<file path="config.mk">
export PLATFORM = ihp-sg13g2
export DESIGN_NAME = sr_cmd_sequencer_flat
export DESIGN_NICKNAME = d
export VERILOG_FILES = /design/src/rtl/sr_cmd_sequencer_pkg.sv /design/src/rtl/sr_cmd_sequencer_if.sv /design/src/rtl/sr_hold_timer.sv /design/src/rtl/sr_cmd_sequencer.sv /design/src/flat_wrapper.sv
export SDC_FILE = /design/constraint.sdc
export NUM_CORES = 1
export LEC_CHECK = 0
export BUFFER_PORTS_ARGS = -buffer_cell sg13g2_buf_4
export CAP_MARGIN = 20
export CORE_AREA = 17 17 80 83
export DETAILED_ROUTE_END_ITERATION = 6
export DIE_AREA = 0 0 97 100
export GPL_ROUTABILITY_DRIVEN = 0
export PLACE_DENSITY = 0.76
export SETUP_SLACK_MARGIN = 0.1
export SYNTH_ARGS = -nofsm -noshare
export SYNTH_HDL_FRONTEND = slang
export SYNTH_SLANG_ARGS = --single-unit
</file>
<file path="constraint.sdc">
create_clock -name clk -period 1 [get_ports clk]
set_input_delay 0.2 -clock clk [delete_from_list [all_inputs] [get_ports clk]]
set_output_delay 0.2 -clock clk [all_outputs]
set_load 0.01 [all_outputs]
</file>
<file path="src/rtl/sr_cmd_sequencer_pkg.sv">
// sr_cmd_pkg: shared types for the SR command sequencer.
//   op_e    : command opcodes carried on cmd_op
//   state_e : sequencer FSM states
//   op_target(): value Q must settle to for a given opcode
package sr_cmd_pkg;
  typedef enum logic [1:0] {
    OP_NOP = 2'b00,
    OP_SET = 2'b01,
    OP_RST = 2'b10,
    OP_TGL = 2'b11
  } op_e;

  typedef enum logic [1:0] {
    IDLE  = 2'd0,
    DRIVE = 2'd1,
    CHECK = 2'd2
  } state_e;

  localparam int ERR_CNT_MAX = 255;

  // Expected Q after the command, given Q as seen at acceptance.
  function automatic logic op_target(input op_e op, input logic q);
    unique case (op)
      OP_SET:  return 1'b1;
      OP_RST:  return 1'b0;
      OP_TGL:  return ~q;
      default: return q;
    endcase
  endfunction
endpackage

</file>
<file path="src/rtl/sr_cmd_sequencer_if.sv">
// Command handshake between a requester (master) and the sequencer (slave).
//   cmd_valid : command present
//   cmd_op    : opcode, sampled only on acceptance
//   cmd_ready : sequencer idle and accepting
interface sr_cmd_sequencer_if;
  import sr_cmd_pkg::*;
  logic cmd_valid;
  op_e  cmd_op;
  logic cmd_ready;

  modport master (output cmd_valid, output cmd_op, input cmd_ready);
  modport slave  (input cmd_valid, input cmd_op, output cmd_ready);
endinterface

</file>
<file path="src/rtl/sr_hold_timer.sv">
// Shared cycle counter for DRIVE hold and CHECK timeout.
//   clr   : load zero (wins over en)
//   en    : advance by one
//   limit : runtime cycle limit (>=1)
//   tc    : counter is on the last cycle of the limit (cnt == limit-1)
module sr_hold_timer #(
  parameter int CW = 4
) (
  input  logic          clk,
  input  logic          rst_n,
  input  logic          clr,
  input  logic          en,
  input  logic [CW-1:0] limit,
  output logic          tc
);
  logic [CW-1:0] cnt;

  always_ff @(posedge clk or negedge rst_n) begin
    if (!rst_n)   cnt <= '0;
    else if (clr) cnt <= '0;
    else if (en)  cnt <= cnt + CW'(1);
  end

  assign tc = (cnt == limit - CW'(1));
endmodule

</file>
<file path="src/rtl/sr_cmd_sequencer.sv">
// Command sequencer feeding an SR flip-flop stage.
//   cmd     : valid/ready command port (slave side)
//   q_fb    : Q fed back from the SR stage
//   S, R    : registered set/reset drives, never both high
//   busy    : sequencer in DRIVE or CHECK
//   done    : one-cycle pulse when Q reached the target
//   err     : one-cycle pulse when CHECK timed out
//   err_cnt : saturating count of timeouts
module sr_cmd_sequencer
  import sr_cmd_pkg::*;
#(
  parameter int HOLD_CYC = 1,
  parameter int TIMEOUT  = 4,
  parameter int CW       = 4
) (
  input  logic                clk,
  input  logic                rst_n,
  sr_cmd_sequencer_if.slave   cmd,
  input  logic                q_fb,
  output logic                S,
  output logic                R,
  output logic                busy,
  output logic                done,
  output logic                err,
  output logic [7:0]          err_cnt
);
  state_e        state, nxt;
  logic          tgt, tgt_nxt;
  logic          rdy_en;      // holds cmd_ready low for the first cycle out of reset
  logic          accept;
  logic          clr, en, tc;
  logic          done_nxt, err_nxt;
  logic [CW-1:0] limit;

  assign cmd.cmd_ready = rdy_en && (state == IDLE);
  assign accept        = cmd.cmd_ready && cmd.cmd_valid;
  assign busy          = (state != IDLE);
  assign limit         = (state == DRIVE) ? CW'(HOLD_CYC) : CW'(TIMEOUT);

  sr_hold_timer #(.CW(CW)) u_tmr (
    .clk   (clk),
    .rst_n (rst_n),
    .clr   (clr),
    .en    (en),
    .limit (limit),
    .tc    (tc)
  );

  // q_fb is used raw: it is only looked at in CHECK and at acceptance, where
  // the SR stage has had a full cycle to settle after S/R were released.
  always_comb begin
    nxt      = state;
    tgt_nxt  = tgt;
    clr      = 1'b0;
    en       = 1'b0;
    done_nxt = 1'b0;
    err_nxt  = 1'b0;
    unique case (state)
      IDLE: begin
        clr = 1'b1;
        if (accept) begin
          tgt_nxt = op_target(cmd.cmd_op, q_fb);
          nxt     = (cmd.cmd_op == OP_NOP) ? CHECK : DRIVE;
        end
      end
      DRIVE: begin
        if (tc) begin
          nxt = CHECK;
          clr = 1'b1;
        end else en = 1'b1;
      end
      CHECK: begin
        if (q_fb == tgt) begin
          nxt      = IDLE;
          done_nxt = 1'b1;
          clr      = 1'b1;
        end else if (tc) begin
          nxt     = IDLE;
          err_nxt = 1'b1;
          clr     = 1'b1;
        end else en = 1'b1;
      end
      default: nxt = IDLE;
    endcase
  end

  always_ff @(posedge clk or negedge rst_n) begin
    if (!rst_n) begin
      state   <= IDLE;
      tgt     <= 1'b0;
      rdy_en  <= 1'b0;
      S       <= 1'b0;
      R       <= 1'b0;
      done    <= 1'b0;
      err     <= 1'b0;
      err_cnt <= '0;
    end else begin
      state  <= nxt;
      tgt    <= tgt_nxt;
      rdy_en <= 1'b1;
      // S/R decoded from the next state so they are true flop outputs and
      // mutually exclusive by construction.
      S      <= (nxt == DRIVE) &&  tgt_nxt;
      R      <= (nxt == DRIVE) && !tgt_nxt;
      done   <= done_nxt;
      err    <= err_nxt;
      if (err_nxt && (err_cnt != 8'(ERR_CNT_MAX))) err_cnt <= err_cnt + 8'd1;
    end
  end
endmodule

</file>
<file path="src/flat_wrapper.sv">
// flat-port wrapper written by rule: the top's interface ports become plain ports
module sr_cmd_sequencer_flat import sr_cmd_pkg::*;
#(
  parameter int HOLD_CYC = 1,
  parameter int TIMEOUT  = 4,
  parameter int CW       = 4
)
  (clk, rst_n, q_fb, S, R, busy, done, err, err_cnt, cmd_cmd_valid, cmd_cmd_op, cmd_cmd_ready);
  sr_cmd_sequencer_if cmd_i ();
  input  logic clk;
  input  logic rst_n;
  input  logic q_fb;
  output logic S;
  output logic R;
  output logic busy;
  output logic done;
  output logic err;
  output logic [7:0] err_cnt;
  input wire logic [$bits(cmd_i.cmd_valid)-1:0] cmd_cmd_valid;
  input wire logic [$bits(cmd_i.cmd_op)-1:0] cmd_cmd_op;
  output wire logic [$bits(cmd_i.cmd_ready)-1:0] cmd_cmd_ready;
  assign cmd_i.cmd_valid = cmd_cmd_valid;
  assign cmd_i.cmd_op = cmd_cmd_op;
  assign cmd_cmd_ready = cmd_i.cmd_ready;
  sr_cmd_sequencer #(.HOLD_CYC(HOLD_CYC), .TIMEOUT(TIMEOUT), .CW(CW)) u_core (.clk(clk), .rst_n(rst_n), .cmd(cmd_i), .q_fb(q_fb), .S(S), .R(R), .busy(busy), .done(done), .err(err), .err_cnt(err_cnt));
endmodule
</file>
# Yosys cells after proc, flatten, opt, wreduce, memory -nomap -nowiden

Cells that the tools add are included.

Register bits after elaboration: 20
Bits of input ports: 6
Output and inout port bits: 14
Word-level logic and storage cells: 54

Add/subtract/negate cells: 3
Eq/ne operators: 9
Mux-type cells: 22
Bitwise gates (word level): 1
Reduce and logical (&&, ||, !) cells: 10

Operators with widths:

| kind                | count |
|---|---|
| $mux 1              | 10 |
| $mux 2              | 5 |
| $add 8x1->8 const B | 1 |
| $mux 4              | 2 |
| $ne 8x8->1 const B  | 1 |
| $eq 2x1->1 const B  | 3 |
| $eq 2x2->1 const B  | 3 |
| $pmux 1 s3          | 2 |
| $pmux 2 s3          | 1 |
| $logic_and 1x1->1   | 5 |
| $add 4x1->4 const B | 1 |
| $eq 4x4->1          | 1 |
| $logic_not 2->1     | 2 |
| $reduce_bool 2->1   | 2 |
| $sub 4x1->4 const B | 1 |
| $mux 3              | 1 |
| $pmux 1 s2          | 1 |
| $eq 1x1->1          | 1 |
| $logic_not 1->1     | 1 |
| $not 1->1           | 1 |

# Longest topological paths before layout

Gate-level depths: netlist of the first run.

Word-level depth: 9
Gate-level depth with buffers: 4
Gate-level depth less buffers: 4

# Cells and area by module

From an unflattened synthesis of the first run, not the netlist that was laid out.

Cells, all modules: 111
Area total of the unflattened synthesis: 1,876.1 um^2

Modules (own cells, without submodules):

| module           | times used | cells each | area an instance (um^2) | sequential area each (um^2) |
|---|---|---|---|---|
| sr_cmd_sequencer | 1          | 81         | 1,415.2                 | 783.8 |
| sr_hold_timer    | 1          | 30         | 460.9                   | 196.0 |

# Worst setup path before layout of the first run

OpenSTA, ideal clock, no wires.

Path type: register -> register
From: register u_core.u_tmr.cnt[0]
To: register u_core.err_cnt[6]
Arrival: 929 ps
Setup slack: -48 ps
Stages on the path, launching flop included: 5
Buffers on the path: 0
Period minus slack after synthesis: 1,048 ps
Path through: dfrbpq_1 -> nand2_1 -> nor4_2 -> nand4_1 -> mux2_1

Cells in the longest elaborated chain, start to end: 5

RTL lines:

| element                  | line                    | source |
|---|---|---|
| start: declaration       | sr_hold_timer.sv:16     | `logic [CW-1:0] cnt;` |
| start signal: assignment | sr_hold_timer.sv:21     | `else if (en) cnt <= cnt + CW'(1);` |
| $eq 4x4->1               | sr_hold_timer.sv:24     | `assign tc = (cnt == limit - CW'(1));` |
| $mux 1                   | sr_cmd_sequencer.sv:77  | `end else if (tc) begin` |
| $mux 1                   | sr_cmd_sequencer.sv:73  | `if (q_fb == tgt) begin` |
| $mux 1                   | sr_cmd_sequencer.sv:58  | `unique case (state)` |
| named net u_core.err_nxt | sr_cmd_sequencer.sv:32  | `logic done_nxt, err_nxt;` |
| $logic_and 1x1->1        | sr_cmd_sequencer.sv:107 | `if (err_nxt && (err_cnt != 8'(ERR_CNT_MAX))) err_cnt <= err_cnt + 8'd1;` |
| end signal: assignment   | sr_cmd_sequencer.sv:107 |  |
| end: declaration         | sr_cmd_sequencer.sv:25  | `output logic [7:0] err_cnt` |

The timed path passes the listed nets, and every way through them passes these cells.
A chain may end at the register's enable or synchronous reset.

# Worst setup path after layout of the first run

From: register u_core.u_tmr.cnt[3]
To: register u_core.err_cnt[6]

The elaborated chain is that of the path after synthesis.

==> impl_metrics.tcl, run 1 <==
set metrics [dict create \
    switching_share 0.2229 \
    status "finished with violations" \
    drt-initial-drc-count 51 \
    diodes 0 \
    crit_arrival_ns 1.18 \
    syn_area_mm2 0.001773 \
    p_leak_nw 102.9 \
    cts_num_sinks 20 \
    utilization 0.6380 \
    wl_mm 3.288 \
    worst_slew_pin_slew_ns 0.2963 \
    initial_core_util 0.4697 \
    post_drt_wl_per_cell_um 20.17 \
    design_area_mm2 0.002408 \
    post-synth-top-area-fraction 0.5527 \
    grt_pass1_vias 908 \
    clock.fmax_ghz 0.9070 \
    tap_cells 0 \
    yosys_warnings 1 \
    synth_area_leaders "dfrbpq_1 55%, o21ai_1 5.6%, nand2_1 3.3%, xnor2_1 3.3%, mux2_1 3.1%" \
    cp_top_family "simple AND/OR/NAND/NOR gates" \
    drt-pass1-iter-count 4 \
    power.density_mw_per_mm2 837.5 \
    fanout_violations 0 \
    io_buffer_count 19 \
    area_growth_pct 35.82 \
    syn_nets 107 \
    synthCells 101 \
    relSlewSlack 0.8818 \
    clock_skew_ns 0.01508 \
    cts_buffers 5 \
    cap_violations 0 \
    cts_root_buf "buf_2" \
    ys_ff_latch 20 \
    fin_setup_tns_ns -0.6134 \
    timing.final.crit_share 1.102 \
    ioPinCount 20 \
    clk_pin_slew_ns 0.07 \
    layout_setup_ws_ns -0.1025 \
    worstSetupEndpointType "register" \
    vdd_drop_max_uv 9838 \
    drive_gt1_frac 0.2454 \
    yosysMostFrequentCell "dfrbpq_1" \
    cts_tree "done" \
    drv_slew 0 \
    critPathMaxFanout 6 \
    die_area_mm2 0.009700 \
    vias 912 \
    dp.cells 139 \
    synth.distinct_cells 25 \
    syn_area_per_cell_um2 17.55 \
    cp.required_ns 1.08 \
    p_total_mw 2.016 \
    p_comb_frac 0.221 \
    critPathMaxStageDelay_ns 0.20 \
    coreArea_mm2 0.003774 \
    regMostFlops "u_core.err_cnt" \
    insertion_delay_ns 0.20 \
    hold_class "primary input to asynchronous set/reset pin" \
    crit_type "register to register" \
    pre_cts_ws_ns -0.07282 \
    p_clk_frac 0.153 \
    grt_start_max_net_pins 9 \
    p_int_mw 1.567 \
    period_minus_slack_ns 1.102 \
    grt.overflow.total 0 \
    setup_violations 12 \
    drcViolationCount 0 \
    reg.largest.list "u_core.err_cnt x8, u_core.u_tmr.cnt x4, u_core.state x2" \
    netSwitchingPower_uw 449.4 \
    vias_per_cell 5.595 \
    synth_flop_cell "dfrbpq_1" \
    hold_viol 0 \
    cts_max_level 2 \
    grtUsageTotal 0.05237 \
    ant_nets 0 \
    synth_common_cells "20 x dfrbpq_1, 11 x o21ai_1, 8 x nand2_1" \
    die_h_um 100 \
    violations "setup timing" \
    chipWidth_um 97 \
    finalNetCount 168 \
    path_buf_inv 2 \
    rows 16 \
    crit_path_start_kind "register" \
    dpl_cell_area_mm2 0.002195 \
    dp_hpwl_mm 2.385 \
    ys_seq_area_frac 0.5527 \
    largest_reg_flops 8 \
    grt_pass1_wl_mm 5.392 \
    synth_area_leader_cell "dfrbpq_1" \
    holdWs_ns 0.2074 \
    grt_antenna_before_repair 0 \
    slowest_stage "dfrbpq_1" \
    seqPwrFrac 0.626 \
    worstPathCellList "or2_2 > nor4_2 > buf_2 > buf_1 > nand4_1 > mux2_1" \
    stdcell_count 163 \
    cts_buffer_depth 2 \
    rsz0062_at_grt "yes" \
]
cell families (layout without fill, tap and decap cells):
| family | Yosys count | count (layout) | synth area share |
|---|---|---|---|
| compound gates | 20 | 20 | 0.1085 |
| simple gates | 46 | 46 | 0.2446 |
| other cells | 1 | 1 | 0.004094 |
| buf+inv | 6 | 68 | 0.01842 |
| flops | 20 | 20 | 0.5527 |
| xor+xnor | 5 | 5 | 0.04094 |
| mux | 3 | 3 | 0.03071 |
path summary, 6_finish.rpt:
path	cells after the start	startpoint	slack [ns]	to
min in group clk	3	cmd_cmd_op[1]	0.25	u_core.state[0]$_DFF_PN0_
hold / removal	1	rst_n	0.21	u_core.err_cnt[5]$_DFFE_PN0P_
setup / recovery	6	u_core.u_tmr.cnt[3]$_DFFE_PN0P_	-0.10	u_core.err_cnt[6]$_DFFE_PN0P_
hold reg to reg	2	u_core.tgt$_DFF_PN0_	0.32	u_core.tgt$_DFF_PN0_
max in group asynchronous	2	rst_n	0.53	u_core.err$_DFF_PN0_
setup reg to reg	6	u_core.u_tmr.cnt[3]$_DFFE_PN0P_	-0.10	u_core.err_cnt[6]$_DFFE_PN0P_
per-layer routing:
layer / vias to the layer above / part of all wire / wire [um] / global-route usage
Metal1: 488 / - / - / -
Metal2: 398 / 0.55 / 1796 / 0.1454
Metal3: 24 / 0.42 / 1375 / 0.07482
Metal4: 2 / 0.033 / 110 / 0
Metal5: - / 0.0018 / 6 / 0
worst reg2reg max path: stages (launching register included):
cell and delay [ns]:
dfrbpq_1 0.20, or2_2 0.15, nor4_2 0.15, buf_2 0.13, buf_1 0.09, nand4_1 0.11
mux2_1 0.16
cells in the final DEF (no fill, tap or decap), types with 2 or more instances in the layout:
master | netlist | layout
and3_1 | 3 | 3
a22oi_1 | 2 | 2
nand2b_1 | 4 | 4
and2_1 | 5 | 4
a21oi_2 | 0 | 2
xnor2_1 | 4 | 4
nor2b_1 | 4 | 3
nor3_1 | 3 | 3
mux2_1 | 3 | 3
nor2_1 | 7 | 6
a21o_1 | 2 | 2
dfrbpq_2 | 0 | 3
a21oi_1 | 5 | 3
buf_1 | 0 | 33
buf_4 | 0 | 19
dfrbpq_1 | 20 | 17
buf_2 | 0 | 10
nand4_1 | 4 | 4
inv_1 | 6 | 6
nand3_1 | 2 | 2
o21ai_1 | 11 | 11
nand2_1 | 8 | 7
layout make-up:
type | instances | area (um2)
Fill cell | 183 | 1366
Multi-Input combinational cell | 74 | 776.6
Tie cell | 1 | 7.258
Timing Repair Buffer | 54 | 538.9
Clock buffer | 8 | 67.13
Sequential cell | 20 | 985.2
Inverter | 6 | 32.66
power by group through the flow:
stage	registers (mW)	logic [mW]	clock network, mW
after global placement	1.28	0.406	0
after detailed placement	1.28	0.419	0
after global routing	1.27	0.492	0.341
after floorplan	1.30	0.189	0
final	1.26	0.445	0.309
after CTS	1.26	0.435	0.312
timing repair:
action | in CTS | in global routing
setup buffers | 11 | 5
setup endpoints to repair | 12 | 20
pin swaps | 6 | 3
resized for setup | 3 | 7
hold buffers | 0 | 0
Power figures use the tool's default switching activity.
==> run 2: changes to the inputs <==
--- a/config.mk
+++ b/config.mk
@@ -12,7 +12,7 @@
 export DIE_AREA = 0 0 97 100
 export GPL_ROUTABILITY_DRIVEN = 0
 export PLACE_DENSITY = 0.76
-export SETUP_SLACK_MARGIN = 0.1
+export SETUP_SLACK_MARGIN = 0.05
 export SYNTH_ARGS = -nofsm -noshare
 export SYNTH_HDL_FRONTEND = slang
 export SYNTH_SLANG_ARGS = --single-unit
==> impl_metrics.tcl, run 2 (synthesis results as in run 1) <==
set metrics [dict create \
    worstSetupEndpointType "register" \
    final_cell_mix "27 x buf_1, 17 x buf_4, 15 x dfrbpq_1" \
    post_drt_wl_per_cell_um 21.28 \
    vias 943 \
    setup_violations 9 \
    timing.final.crit_share 1.104 \
    grtUsageTotal 0.05248 \
    clock.fmax_ghz 0.9056 \
    crit_path_start_kind "register" \
    vias_per_cell 5.821 \
    status "finished with violations" \
    regMostFlops "u_core.err_cnt" \
    hold_class "primary input to asynchronous set/reset pin" \
    grt_pass1_wl_mm 5.407 \
    reg.largest.list "u_core.err_cnt x8, u_core.u_tmr.cnt x4, u_core.state x2" \
    cts_buffer_depth 2 \
    fanout_violations 0 \
    crit_type "register to register" \
    clk_pin_slew_ns 0.07 \
    routedLengthmetal2_mm 1.899 \
    drcViolationCount 0 \
    wl_metal4_um 124 \
    ant_nets 0 \
    worst_slew_pin_slew_ns 0.1896 \
    violations "setup timing" \
    clock_skew_ns 0.01170 \
    drt-pass1-iter-count 4 \
    stdcell_count 162 \
    diodes 0 \
    cts_buffers 5 \
    rsz0062_at_grt "yes" \
    cts_root_buf "buf_2" \
    critPathMaxFanout 6 \
    ioPinCount 20 \
    power.density_mw_per_mm2 855.2 \
    chipWidth_um 97 \
    vdd_drop_max_uv 8572 \
    design_area_mm2 0.002469 \
    grt_antenna_before_repair 0 \
    period_minus_slack_ns 1.104 \
    p_leak_nw 101.0 \
    relSlewSlack 0.9244 \
    grt_start_max_net_pins 9 \
    largest_reg_flops 8 \
    cp.required_ns 1.08 \
    dp_hpwl_mm 2.385 \
    n_fill_cell 176 \
    holdWs_ns 0.2097 \
    finalNetCount 167 \
    hold_viol 0 \
    mostFrequentLayoutCell "buf_1" \
    wl_mm 3.447 \
    die_h_um 100 \
    die_area_mm2 0.009700 \
    cap_violations 0 \
    dpl_cell_area_mm2 0.002195 \
    wl_metal3_mm 1.423 \
    coreArea_mm2 0.003774 \
    drive_gt1_frac 0.3148 \
    cts_max_level 2 \
    rows 16 \
    grt_pass1_vias 915 \
    drt-initial-drc-count 49 \
    dp.cells 139 \
    crit_arrival_ns 1.18 \
    area_growth_pct 39.30 \
    layout_setup_ws_ns -0.1042 \
    initial_core_util 0.4697 \
    io_buffer_count 19 \
    cts_num_sinks 20 \
    grt.overflow.total 0 \
    regToRegSetupSlack_ns -0.10 \
    cts_tree "done" \
    drv_slew 0 \
    tap_cells 0 \
    insertion_delay_ns 0.19 \
]
run 2: cell types whose count changed in the layout (fill, tap and decap cells not counted), sizes merged:
cell,change
buf,-1
run 2: path summary, 6_finish.rpt:
kind,start,to,cells past startpoint
setup / recovery,u_core.u_tmr.cnt[3]$_DFFE_PN0P_,u_core.err_cnt[6]$_DFFE_PN0P_,6
hold / removal,rst_n,u_core.err_cnt[5]$_DFFE_PN0P_,1
setup reg to reg,u_core.u_tmr.cnt[3]$_DFFE_PN0P_,u_core.err_cnt[6]$_DFFE_PN0P_,6
hold reg to reg,u_core.err_cnt[7]$_DFFE_PN0P_,u_core.err_cnt[7]$_DFFE_PN0P_,1
max in group asynchronous,rst_n,u_core.err_cnt[0]$_DFFE_PN0P_,2
min in group clk,cmd_cmd_op[0],u_core.state[0]$_DFF_PN0_,3
run 2: per-stage QoR:
| step | power (mW) | TNS (ns) | worst slack (ns) | util |
|---|---|---|---|---|
| finish | 2.112 | -0.4364 | -0.1042 | 0.6543 |
| detailed placement | 1.698 | -0.3245 | -0.07282 | 0.5817 |
| CTS | 2.010 | -0.02595 | -0.01282 | 0.6226 |
| floorplan | 1.490 | -0.06011 | -0.02409 | - |
| global route | 2.199 | -1.092 | -0.1611 | 0.6543 |
| global placement | 1.682 | -0.1049 | -0.03385 | 0.5817 |
run 2: area by class of cell:
class,instances,area [um2],share of cell area
clock buffer,8,67.13,0.02719
inverter,6,34.47,0.01396
multi-input combinational,74,798.3,0.3233
sequential,20,988.8,0.4004
tie,1,7.258,0.002939
timing repair buffer,53,573.4,0.2322
run 2: repair_timing:
action | in CTS | in global routing
hold buffers | 0 | 0
setup buffers | 11 | 9
setup endpoints to repair | 11 | 18
pin swaps | 5 | 9
gates resized for setup | 3 | 21
run 2: where the power goes:
part	total (mW)	internal (mW)	switching, mW
Sequential	1.27	1.22	0.0482
Combinational	0.537	0.282	0.255
Clock	0.303	0.133	0.170
run 2: critical path, cell delays in order, from the launching register on:
cell      delay, ns
dfrbpq_1       0.19
or2_2          0.14
nor4_2         0.16
buf_2          0.14
buf_1          0.09
nand4_1        0.11
mux2_1         0.16
run 2: layer usage:
layer / part of all wire / global-route usage / vias up
Metal1: - / - / 485
Metal2: 0.55 / 0.1454 / 426
Metal3: 0.41 / 0.07520 / 32
Metal4: 0.036 / 0 / 0
Metal5: 0 / 0 / -
==> run 3: changes to the inputs <==
--- a/config.mk
+++ b/config.mk
@@ -11,7 +11,8 @@
 export DETAILED_ROUTE_END_ITERATION = 6
 export DIE_AREA = 0 0 97 100
 export GPL_ROUTABILITY_DRIVEN = 0
-export PLACE_DENSITY = 0.76
+export GPL_TIMING_DRIVEN = 0
+export PLACE_DENSITY = 0.71
 export SETUP_SLACK_MARGIN = 0.05
 export SYNTH_ARGS = -nofsm -noshare
 export SYNTH_HDL_FRONTEND = slang
==> impl_metrics.tcl, run 3 (synthesis results as in run 1) <==
set metrics [dict create \
    dp_hpwl_mm 2.123 \
    wl_mm 3.230 \
    chipWidth_um 97 \
    hold_buffers 0 \
    seqPwrFrac 0.598 \
    dp.cells 124 \
    diodes 0 \
    cap_violations 0 \
    path_common_cell "xnor2_1" \
    ioPinCount 20 \
    critPathMaxFanout 7 \
    clock.fmax_ghz 0.9645 \
    grtUsageTotal 0.04780 \
    reg.largest.list "u_core.err_cnt x8, u_core.u_tmr.cnt x4, u_core.state x2" \
    tap_cells 0 \
    grt_antenna_before_repair 0 \
    crit_path_start_kind "register" \
    die_area_mm2 0.009700 \
    finalNetCount 160 \
    p_leak_nw 99.60 \
    layout_setup_ws_ns -0.03683 \
    timing.final.crit_share 1.037 \
    grt_start_max_net_pins 9 \
    utilization 0.6438 \
    critPathMaxStageDelay_ns 0.20 \
    drt-pass1-iter-count 4 \
    switching_share 0.2287 \
    drive_gt1_frac 0.3290 \
    cts_num_sinks 20 \
    vias_per_cell 5.671 \
    n_fill_cell 195 \
    post_drt_wl_per_cell_um 20.84 \
    power.density_mw_per_mm2 884.1 \
    final_cell_mix "24 x buf_1, 18 x buf_4, 13 x dfrbpq_1" \
    hold_viol 0 \
    cp.required_ns 1.08 \
    drv_slew 0 \
    p_comb_frac 0.260 \
    cts_buffer_depth 2 \
    stdcell_count 155 \
    worst_slew_pin_slew_ns 0.2643 \
    worstSetupEndpointType "register" \
    p_clk_frac 0.142 \
    drt-initial-drc-count 74 \
    period_minus_slack_ns 1.037 \
    ant_nets 0 \
    crit_arrival_ns 1.11 \
    status "finished with violations" \
    rsz0062_at_grt "yes" \
    area_growth_pct 37.05 \
    coreArea_mm2 0.003774 \
    multi_input_area_um2 807.4 \
    violations "setup timing" \
    die_h_um 100 \
    setup_violations 5 \
    clock_skew_ns 0.009647 \
    relSlewSlack 0.8946 \
    mostFrequentLayoutCell "buf_1" \
    cts_tree "done" \
    netSwitchingPower_uw 491.2 \
    vias 879 \
    worstPathCellList "xnor2_1 > nor4_2 > buf_2 > nand4_1 > xnor2_1" \
    path_buf_inv 1 \
    fanout_violations 0 \
    p_int_mw 1.657 \
    clk_pin_slew_ns 0.06 \
    crit_type "register to register" \
    hold_class "primary input to register" \
    grt_pass1_vias 812 \
    holdWs_ns 0.2596 \
    cts_buffers 5 \
    regMostFlops "u_core.err_cnt" \
    p_total_mw 2.148 \
    cts_max_level 2 \
    rows 16 \
    initial_core_util 0.4697 \
    register_area_um2 992.5 \
    vdd_drop_max_uv 8900 \
    io_buffer_count 19 \
    grt.overflow.total 0 \
    drcViolationCount 0 \
    insertion_delay_ns 0.20 \
    grt_pass1_wl_mm 4.816 \
    slowest_stage "dfrbpq_2" \
    cts_root_buf "buf_2" \
    largest_reg_flops 8 \
    cp_top_family "simple AND/OR/NAND/NOR gates" \
]
[run 3: cell type report]
type	instances	area share
flip-flops and latches	20	0.4085
multi-input cells	74	0.3323
repair buffers	46	0.2143
clock buffers	8	0.02763
inverters	6	0.01419
tie cells	1	0.002987
[run 3: path summary, 6_finish.rpt]
path                                                 startpoint                              end  slack [ns]  depth (start not counted)
max in group asynchronous                                 rst_n    u_core.err_cnt[1]$_DFFE_PN0P_        0.53                          2
worst max-delay path                       u_core.tgt$_DFF_PN0_    u_core.err_cnt[5]$_DFFE_PN0P_       -0.04                          5
worst max register to register             u_core.tgt$_DFF_PN0_    u_core.err_cnt[5]$_DFFE_PN0P_       -0.04                          5
min in group asynchronous                                 rst_n    u_core.err_cnt[7]$_DFFE_PN0P_        0.33                          2
worst min register to register  u_core.u_tmr.cnt[1]$_DFFE_PN0P_  u_core.u_tmr.cnt[1]$_DFFE_PN0P_        0.33                          1
worst min-delay path                              cmd_cmd_op[0]        u_core.state[0]$_DFF_PN0_        0.26                          3
[run 3: repair_timing]
action	CTS	global route
gates resized for setup	9	14
setup buffers	14	16
pin swaps	7	9
endpoints found under the setup margin	10	19
[run 3: worst reg2reg max path, stage by stage, from the launching register on]
cell and delay, ns:
dfrbpq_2 0.20, xnor2_1 0.12, nor4_2 0.18, buf_2 0.15
nand4_1 0.14, xnor2_1 0.13
[run 3: power by group through the flow]
stage	Clock (mW)	Combinational [mW]	Sequential [mW]
2_1_floorplan	0	0.189	1.30
3_5_place_dp	0	0.331	1.32
5_1_grt	0.340	0.619	1.29
3_3_place_gp	0	0.323	1.31
6_report	0.306	0.558	1.28
4_1_cts	0.312	0.408	1.29
[run 3: per-layer routing]
metal / track usage / share of wire / wire length [um] / up-vias
Metal5: 0 / 0 / 0 / -
Metal1: - / - / - / 470
Metal2: 0.1268 / 0.57 / 1825 / 387
Metal3: 0.07254 / 0.41 / 1328 / 22
Metal4: 0 / 0.024 / 76 / 0
[run 3: stage by stage]
stage | setup TNS (ns) | setup slack (ns) | cell area (um2)
floorplan | -0.06011 | -0.02409 | 1778
global placement | -1.526 | -0.2550 | 2054
detailed placement | -1.273 | -0.2361 | 2083
CTS | -0.05082 | -0.04140 | 2268
global route | -0.6921 | -0.1059 | 2429
finish | -0.09995 | -0.03683 | 2429
